File: config.mk
export PLATFORM = asap7
export DESIGN_NAME = piso_serializer_flat
export DESIGN_NICKNAME = d
export VERILOG_FILES = /design/src/rtl/piso_serializer_if.sv /design/src/rtl/piso_serializer.sv /design/src/flat_wrapper.sv
export SDC_FILE = /design/constraint.sdc
export NUM_CORES = 1
export LEC_CHECK = 0
export BUFFER_PORTS_ARGS = -buffer_cell BUFx2_ASAP7_75t_R
export CORE_UTILIZATION = 51
export CORNER = TC
export DETAILED_ROUTE_END_ITERATION = 16
export GPL_ROUTABILITY_DRIVEN = 0
export PLACE_DENSITY = 0.77
export SYNTH_ARGS = -nofsm -noshare
export SYNTH_HDL_FRONTEND = slang
export SYNTH_SLANG_ARGS = --single-unit
File: constraint.sdc
# times in ps, capacitances in fF
create_clock -name clk -period 245 [get_ports clk]
set_input_delay 12.25 -clock clk [delete_from_list [all_inputs] [get_ports clk]]
set_output_delay 12.25 -clock clk [all_outputs]
set_load 0.5 [all_outputs]
File: src/rtl/piso_serializer_if.sv
`default_nettype none
// ============================================================================
// Module   : piso_serializer_if
// Purpose  : Bundles the piso_serializer word handshake and its serial output.
//            slave  - the serializer (accepts words, drives the bitstream)
//            master - the word producer / bitstream consumer
// Signals  : din        parallel word (WIDTH bits)
//            din_valid  din holds a valid word
//            din_ready  serializer can take a word this cycle
//            x          serial data bit
//            x_valid    x carries a valid bit this cycle
//            busy       a word is being shifted out
// Revision : 1.0 - initial release
// ============================================================================
interface piso_serializer_if #(
  parameter int WIDTH = 8
);
  logic [WIDTH-1:0] din;
  logic             din_valid;
  logic             din_ready;
  logic             x;
  logic             x_valid;
  logic             busy;

  modport slave (
    input  din,
    input  din_valid,
    output din_ready,
    output x,
    output x_valid,
    output busy
  );

  modport master (
    output din,
    output din_valid,
    input  din_ready,
    input  x,
    input  x_valid,
    input  busy
  );
endinterface
`default_nettype wire

File: src/rtl/piso_serializer.sv
`default_nettype none
// ============================================================================
// Module   : piso_serializer
// Purpose  : Parallel-in/serial-out stage. Takes a WIDTH-bit word over a
//            valid/ready handshake and emits it one bit per clock on x,
//            flagged by x_valid. Words may follow back-to-back with no gap.
// Ports    : clk  - rising-edge clock
//            rst  - asynchronous reset, active low (0 = reset)
//            bus  - piso_serializer_if.slave (din, din_valid, din_ready,
//                   x, x_valid, busy)
// Options  : SER_LSB_FIRST_EN - when defined, words leave LSB first
//            (shift right); otherwise MSB first (shift left).
// Revision : 1.0 - initial release
// ============================================================================
module piso_serializer #(
  parameter int WIDTH = 8,
  parameter int CNT_W = 3
) (
  input  wire                   clk,
  input  wire                   rst,
  piso_serializer_if.slave      bus
);

  typedef enum logic [0:0] {
    S_IDLE  = 1'b0,
    S_SHIFT = 1'b1
  } state_t;

  localparam logic [CNT_W-1:0] C_LAST = CNT_W'(WIDTH - 1);

  state_t           r_state;
  logic [WIDTH-1:0] r_sreg;
  logic [CNT_W-1:0] r_cnt;
  logic             r_x;
  logic             r_x_valid;

  logic w_last;
  logic w_ready;
  logic w_accept;
  logic w_first_bit;

  assign w_last  = (r_cnt == C_LAST);

  // Ready in IDLE, or during the last bit of a word so the next word can
  // follow without a gap. Gated by rst so nothing is offered in reset.
  assign w_ready  = rst && ((r_state == S_IDLE) ||
                            ((r_state == S_SHIFT) && w_last));
  assign w_accept = w_ready && bus.din_valid;

`ifdef SER_LSB_FIRST_EN
  assign w_first_bit = bus.din[0];
`else
  assign w_first_bit = bus.din[WIDTH-1];
`endif

  always_ff @(posedge clk or negedge rst) begin
    if (!rst) begin
      r_state   <= S_IDLE;
      r_sreg    <= '0;
      r_cnt     <= '0;
      r_x       <= 1'b0;
      r_x_valid <= 1'b0;
    end else begin
      case (r_state)
        S_IDLE: begin
          if (w_accept) begin
            r_sreg    <= bus.din;
            r_x       <= w_first_bit;
            r_x_valid <= 1'b1;
            r_cnt     <= '0;
            r_state   <= S_SHIFT;
          end else begin
            r_x       <= 1'b0;
            r_x_valid <= 1'b0;
          end
        end

        S_SHIFT: begin
          if (w_last) begin
            if (w_accept) begin
              // Reload in the same edge: next word's first bit follows
              // the previous word's last bit directly.
              r_sreg    <= bus.din;
              r_x       <= w_first_bit;
              r_x_valid <= 1'b1;
              r_cnt     <= '0;
            end else begin
              r_x       <= 1'b0;
              r_x_valid <= 1'b0;
              r_cnt     <= '0;
              r_state   <= S_IDLE;
            end
          end else begin
            // x already shows the bit at the output end; present the next.
`ifdef SER_LSB_FIRST_EN
            r_sreg <= r_sreg >> 1;
            r_x    <= r_sreg[1];
`else
            r_sreg <= r_sreg << 1;
            r_x    <= r_sreg[WIDTH-2];
`endif
            r_x_valid <= 1'b1;
            r_cnt     <= r_cnt + CNT_W'(1);
          end
        end

        default: begin
          r_state   <= S_IDLE;
          r_cnt     <= '0;
          r_x       <= 1'b0;
          r_x_valid <= 1'b0;
        end
      endcase
    end
  end

  assign bus.din_ready = w_ready;
  assign bus.x         = r_x;
  assign bus.x_valid   = r_x_valid;
  assign bus.busy      = (r_state == S_SHIFT);

endmodule
`default_nettype wire

File: src/flat_wrapper.sv
// flat-port wrapper written by rule: the top's interface ports become plain ports
module piso_serializer_flat 
#(
  parameter int WIDTH = 8,
  parameter int CNT_W = 3
)
  (clk, rst, bus_din, bus_din_valid, bus_din_ready, bus_x, bus_x_valid, bus_busy);
  piso_serializer_if #(.WIDTH(WIDTH)) bus_i ();
  input  wire clk;
  input  wire rst;
  input wire logic [$bits(bus_i.din)-1:0] bus_din;
  input wire logic [$bits(bus_i.din_valid)-1:0] bus_din_valid;
  output wire logic [$bits(bus_i.din_ready)-1:0] bus_din_ready;
  output wire logic [$bits(bus_i.x)-1:0] bus_x;
  output wire logic [$bits(bus_i.x_valid)-1:0] bus_x_valid;
  output wire logic [$bits(bus_i.busy)-1:0] bus_busy;
  assign bus_i.din = bus_din;
  assign bus_i.din_valid = bus_din_valid;
  assign bus_din_ready = bus_i.din_ready;
  assign bus_x = bus_i.x;
  assign bus_x_valid = bus_i.x_valid;
  assign bus_busy = bus_i.busy;
  piso_serializer #(.WIDTH(WIDTH), .CNT_W(CNT_W)) u_core (.clk(clk), .rst(rst), .bus(bus_i));
endmodule
==> results.ini, run 1 <==
[run_status]
outcome = finished clean

[sta]
drv_slew = 0
post-route-period-util_pct = 96.66
fin_setup_tns_ps = 0
period_minus_slack_ps = 236.8
fmax_mhz = 4223
fin_skew_ps = 2.833
slew_headroom_pct = 83.99
setup_violations = 0
tightest_slew_ps = 51.22
rsz0062_at_grt = no
hold_viol_final = 0

[pwr]
ir_drop_mv = 6.275
p_leak_nw = 7.318
powerDensity_mw_per_mm2 = 25350

[placed_design]
port_buffers = 14
placed_cell_area_um2 = 10.60
place_hpwl_um = 113.2

[worst_setup_path]
path_delay_family = simple AND/OR/NAND/NOR gates
endpoint_kind = primary output
rr_endpoint = u_core.r_sreg[2]
r2r_setup_slack_ps = 33
critPathSlowestCell = DFFASRHQNx1
worstSetupEndpoint = bus_din_ready
cp.depth = 4
critPathLaunch = u_core.r_cnt[2]
cp.arrival_ps = 225
cp-start-kind = flop
slowest_delay_ps = 66
crit_fanout = 9
path_cells = OR3x1, NAND2x2, AND2x2, BUFx2
path_class = reg -> out
r2r-start = u_core.bus.busy
ff2ff_path_depth = 3
cp.required_ps = 233
critPathBufInv = 1

[cts]
clk_path_buf_depth = 2
h-tree-depth = 1
cts.sinks = 12
ctsRootBufferMaster = BUFx2
clkLatencyLatePin_ps = 41
clk_pin_slew_ps = 22
cts_tree = built
cts_buffers = 3

[job]
drv_cap = 0

[yosys]
ys_async_sr_fraction_pct = 100.0
synth_most_common_cell = DFFASRHQNx1
synth-seq-cells = 12
yosys_most_used_dff = DFFASRHQNx1
synth_top_area_share_pct = 54.64
yosysSeqAreaShare_pct = 54.64
yosysUniqueCellTypes = 17
postSynthCellCount = 53
ys_warn_count = 1
syn_area_um2 = 8.325
synth_top_area_cell = DFFASRHQNx1
synth_common_cells = DFFASRHQNx1, INVx1, OA222x2, AO21x1
ys_top_cells_by_area = DFFASRHQNx1, OA222x2, INVx1
syn_area_per_cell_um2 = 0.1571

[global_route]
grt_max_degree = 14
track_usage_pct = 5.903
grt_overflow_total = 0
grt_first_pass_wirelength_um = 266
grt_pass1_vias = 641

[floorplanning]
die_h_um = 6.040
dieArea_um2 = 36.48
chipWidth_um = 6.040
core_area_um2 = 15.10
rows = 14
start_util_pct = 55.11
io_pins = 15

[layout]
final_nets = 103
design_area_um2 = 11.72
diodes = 0
synthToLayoutAreaGrowth_pct = 40.81
drive_above_1_share_pct = 46.15

[hold_path]
holdCritPathClass = in -> async

[route]
wl_per_cell_um = 1.286
drc = 0
firstDrtPassIters = 2
vias = 651
via_per_inst = 5.471
drt-m2-wl_um = 56
ant_nets = 0
wl_m4_um = 12
wl_m3_um = 72
postRouteWirelength_um = 153
drtIter0Drc = 1

-- per-layer routing --
metal | global-route usage (%) | part of all wire, % | vias up
M4 | 2.864 | 7.8 | 16
M5 | 3.067 | 7.2 | 0
M2 | 12.61 | 37 | 351
M1 | - | - | 245
M7 | 0 | 0 | -
M6 | 0 | 0 | 0
M3 | 10.69 | 47 | 39
-- report_power, final --
part           internal, mW  leakage [nW]  switching (mW)  total, mW
registers            0.0981          2.10          0.0142      0.112
clock network        0.0261         0.443          0.0192     0.0453
logic                0.0752          4.77          0.0642      0.139
-- final cells by class --
cell class / count / area [µm²]
inverter: 12 / 0.5395
timing repair buffer: 25 / 1.866
tie: 12 / 0.5249
multi-input combinational: 26 / 3.033
sequential: 12 / 4.549
tap: 28 / 0.8165
fill: 79 / 3.383
clock buffer: 4 / 0.3937
-- flip-flops by register name, indices dropped and copies added (netlist names) --
register         flops
u_core.r_sreg        7
u_core.r_cnt         3
u_core.bus.busy      1
u_core.bus.x         1
-- through the flow --
stage,util (%),worst slack (ps),cells,power [mW],hold WS (ps)
floorplan,-,37.85,64,0.2229,-8.913
global placement,70.17,32.52,106,0.2409,33.62
detailed placement,70.17,29.68,106,0.2426,34.42
CTS,77.61,10.06,119,0.2953,0.6893
global route,77.61,0.2824,119,0.3067,0.9690
finish,77.61,8.182,119,0.2971,0.6492
-- worst min-delay path, stage by stage --
cell,delay (ps)
BUFx2,13
BUFx2,19
BUFx3,29
-- layout by cell type (no fill, tap or decap) --
cell type / n
OA222x2: 6
OA21x2: 1
BUFx3: 3
OAI21x1: 1
BUFx8: 1
TIEHIx1: 12
OR3x1: 3
XNOR2x2: 1
NAND2x1: 1
AND3x1: 2
AND2x2: 3
NOR2x1: 1
DFFASRHQNx1: 12
BUFx2: 25
OAI22x1: 1
INVx2: 1
AO21x1: 5
INVx1: 11
NAND2x2: 1
-- cell families (layout without fill, tap and decap cells) --
| kind of cell | count (synthesis) | after routing | share of synthesized area, % |
|---|---|---|---|
| AOI/OAI and AO/OA | 14 | 14 | 22.24 |
| and+or+nand+nor | 11 | 11 | 11.56 |
| DFF | 12 | 12 | 54.64 |
| other | 1 | 12 | 0.5254 |
| buffers and inverters | 14 | 41 | 9.107 |
| xor gates and xnor gates | 1 | 1 | 1.926 |
-- repair_timing --
| item | in CTS | in global routing |
|---|---|---|
| hold buffers | 8 | 0 |
| setup buffers | 1 | 0 |
| resized for setup | 1 | 0 |
| setup endpoints to repair | 1 | 0 |
| hold endpoints to repair | 19 | 0 |
-- how the worst min path moves through the flow --
| stage | start | endpoint | slack (ps) | cells past startpoint |
|---|---|---|---|---|
| detailed placement | rst | u_core.r_cnt[1] | 34 | 2 |
| CTS | rst | u_core.r_cnt[1] | 0.7 | 3 |
| finish | rst | u_core.r_sreg[0] | 0.6 | 3 |
| global route | rst | u_core.r_cnt[1] | 1 | 3 |
| global placement | rst | u_core.r_cnt[1] | 34 | 2 |
| floorplan | rst | u_core.bus.busy | -9 | 0 |
(Power assumes the default switching activity.)
==> inputs of run 2 (changes only) <==
Settings changed: ABC_AREA set to 1, CORE_UTILIZATION 51 to 54, GPL_TIMING_DRIVEN set to 0, PLACE_DENSITY 0.77 to 0.79.
==> run 2 against run 1 <==
Cell count rose by 15%; clock power fell by 31%; clock-buffer cell count fell by 1; critical path type is now reg -> reg; largest power group unchanged.
==> results.ini, run 2 <==
[layout]
final_cell_mix = BUFx2, NOR2x2, INVx1, DFFASRHQNx1, TIEHIx1
regMostFlops = u_core.r_sreg
largest_register_ffs = 7
final_util_pct = 78.25
drive_above_1_share_pct = 44.86
diodes = 0
largestRegisters = u_core.r_sreg: 7 flops, u_core.r_cnt: 3 flops
synthToLayoutAreaGrowth_pct = 33.19
final_common_cell = BUFx2
final_nets = 120

[yosys]
yosysSeqAreaShare_pct = 44.26
synth_top_area_cell = DFFASRHQNx1
synth-seq-cells = 12
yosys_most_used_dff = DFFASRHQNx1
ys_async_sr_fraction_pct = 100.0
syn_area_um2 = 10.28
postSynthCellCount = 68
syn_area_per_cell_um2 = 0.1512
ys_top_cells_by_area = DFFASRHQNx1, NOR2x2, OAI21x1
yosysUniqueCellTypes = 16
synth_common_cells = NOR2x2, DFFASRHQNx1, INVx1, NAND2x1, OAI21x1
ys_warn_count = 1
synth_top_area_share_pct = 44.26
synth_most_common_cell = NOR2x2

[cts]
ctsRootBufferMaster = BUFx2
clk_pin_slew_ps = 22
h-tree-depth = 1
cts-resized-gates = 0
cts_tree = built
cts_buffers = 3
clkLatencyLatePin_ps = 41
cts.sinks = 12
clk_path_buf_depth = 2

[worst_setup_path]
critPathBufInv = 1
cp.required_ps = 269
endpoint_kind = flop
path_class = reg -> reg
cp.arrival_ps = 245
path_delay_family = flip-flops
cp-start-kind = flop
critPathSlowestCell = DFFASRHQNx1
cpMostUsedCell = NOR2x2
crit_fanout = 7
slowest_delay_ps = 81
path_cells = NOR2x2, AOI21x1, BUFx3, NAND2x1, OAI21x1, NOR2x2

[global_route]
grt_overflow_total = 0
grt_first_pass_wirelength_um = 280
grt_pass1_vias = 683
track_usage_pct = 5.451
grt_max_degree = 13

[sta]
tightest_slew_ps = 56.47
post-route-period-util_pct = 90.22
setup_slack_ps = 23.96
period_minus_slack_ps = 221.0
slew_headroom_pct = 82.35
hold_viol_final = 0
rsz0062_at_grt = no
setup_violations = 0
drv_slew = 0
fin_skew_ps = 2.523
fmax_mhz = 4524
hold-worst-slack_ps = 3.070

[route]
wl_per_cell_um = 1.175
drtIter0Drc = 2
vias = 679
via_per_inst = 4.956
postRouteWirelength_um = 161
drc = 0
ant_nets = 0
firstDrtPassIters = 2

[placed_design]
pre_cts_ws_ps = -5.464
place_hpwl_um = 122
port_buffers = 14

[floorplanning]
rows = 15
chipWidth_um = 6.362
core_area_um2 = 17.50
io_pins = 15
start_util_pct = 58.75
dieArea_um2 = 40.48
die_h_um = 6.362

[job]
drv_cap = 0

[run_status]
outcome = finished clean

[pwr]
ir_drop_mv = 9.031
p_leak_nw = 8.680
powerDensity_mw_per_mm2 = 26200

[hold_path]
holdCritPathClass = in -> reg

[run 2: layout make-up]
| class | count | area (µm²) |
|---|---|---|
| tie | 12 | 0.5249 |
| tap | 30 | 0.8748 |
| buffer | 2 | 0.3353 |
| inverter | 13 | 0.5832 |
| multi-input combinational | 40 | 4.768 |
| timing repair buffer | 25 | 1.837 |
| clock buffer | 3 | 0.2187 |
| fill | 97 | 3.805 |
| sequential | 12 | 4.549 |
[run 2: power breakdown]
part	total (mW)	internal (mW)	leakage, nW	switching (mW)
combinational	0.207	0.0862	6.37	0.121
sequential	0.121	0.0982	2.11	0.0226
clock	0.0311	0.0127	0.205	0.0184
total	0.359	0.197	8.68	0.162
[run 2: cell families after synthesis]
kind of cell	synth area share, %
DFF	44.26
and+or+nand+nor	27.52
buffers and inverters	8.936
other	0.4255
AOI/OAI and AO/OA	18.87
[run 2: what timing repair did]
action,in CTS,in global routing
hold endpoints to repair,20,0
setup buffers,1,0
setup endpoints to repair,6,0
hold buffers,10,0
[run 2: worst reg2reg max path, stage by stage, from the launching register on]
cell         delay [ps]
DFFASRHQNx1          81
NOR2x2               26
AOI21x1              18
BUFx3                30
NAND2x1              20
OAI21x1              19
NOR2x2               11
[run 2: final timing paths]
check	startpoint	end	slack (ps)	depth (start not counted)
max	u_core.r_cnt[0]	u_core.r_sreg[4]	24	6
min	bus_din[7]	u_core.bus.x	3	4
max reg2reg	u_core.r_cnt[0]	u_core.r_sreg[4]	24	6
min reg2reg	u_core.r_sreg[6]	u_core.bus.x	56	1
max in group asynchronous	rst	u_core.r_cnt[0]	217	3
min in group asynchronous	rst	u_core.r_sreg[1]	8	3
[run 2: metal layers]
layer  track usage [%]  wire length, µm  share of wire [%]
M6                   0                0                  0
M2               10.79               56                 35
M5               2.711                6                3.7
M4               2.041               10                6.2
M7                   0                0                  0
M3               11.17               87                 54
[run 2: per-stage QoR]
stage	instances	cell area [µm²]	total power, mW	TNS [ps]
2_1_floorplan	79	10.76	0.2961	0
3_3_place_gp	123	12.66	0.3195	-4.963
3_5_place_dp	123	12.66	0.3236	-30.09
4_1_cts	137	13.69	0.3600	0
5_1_grt	137	13.69	0.3723	0
6_report	137	13.69	0.3587	0
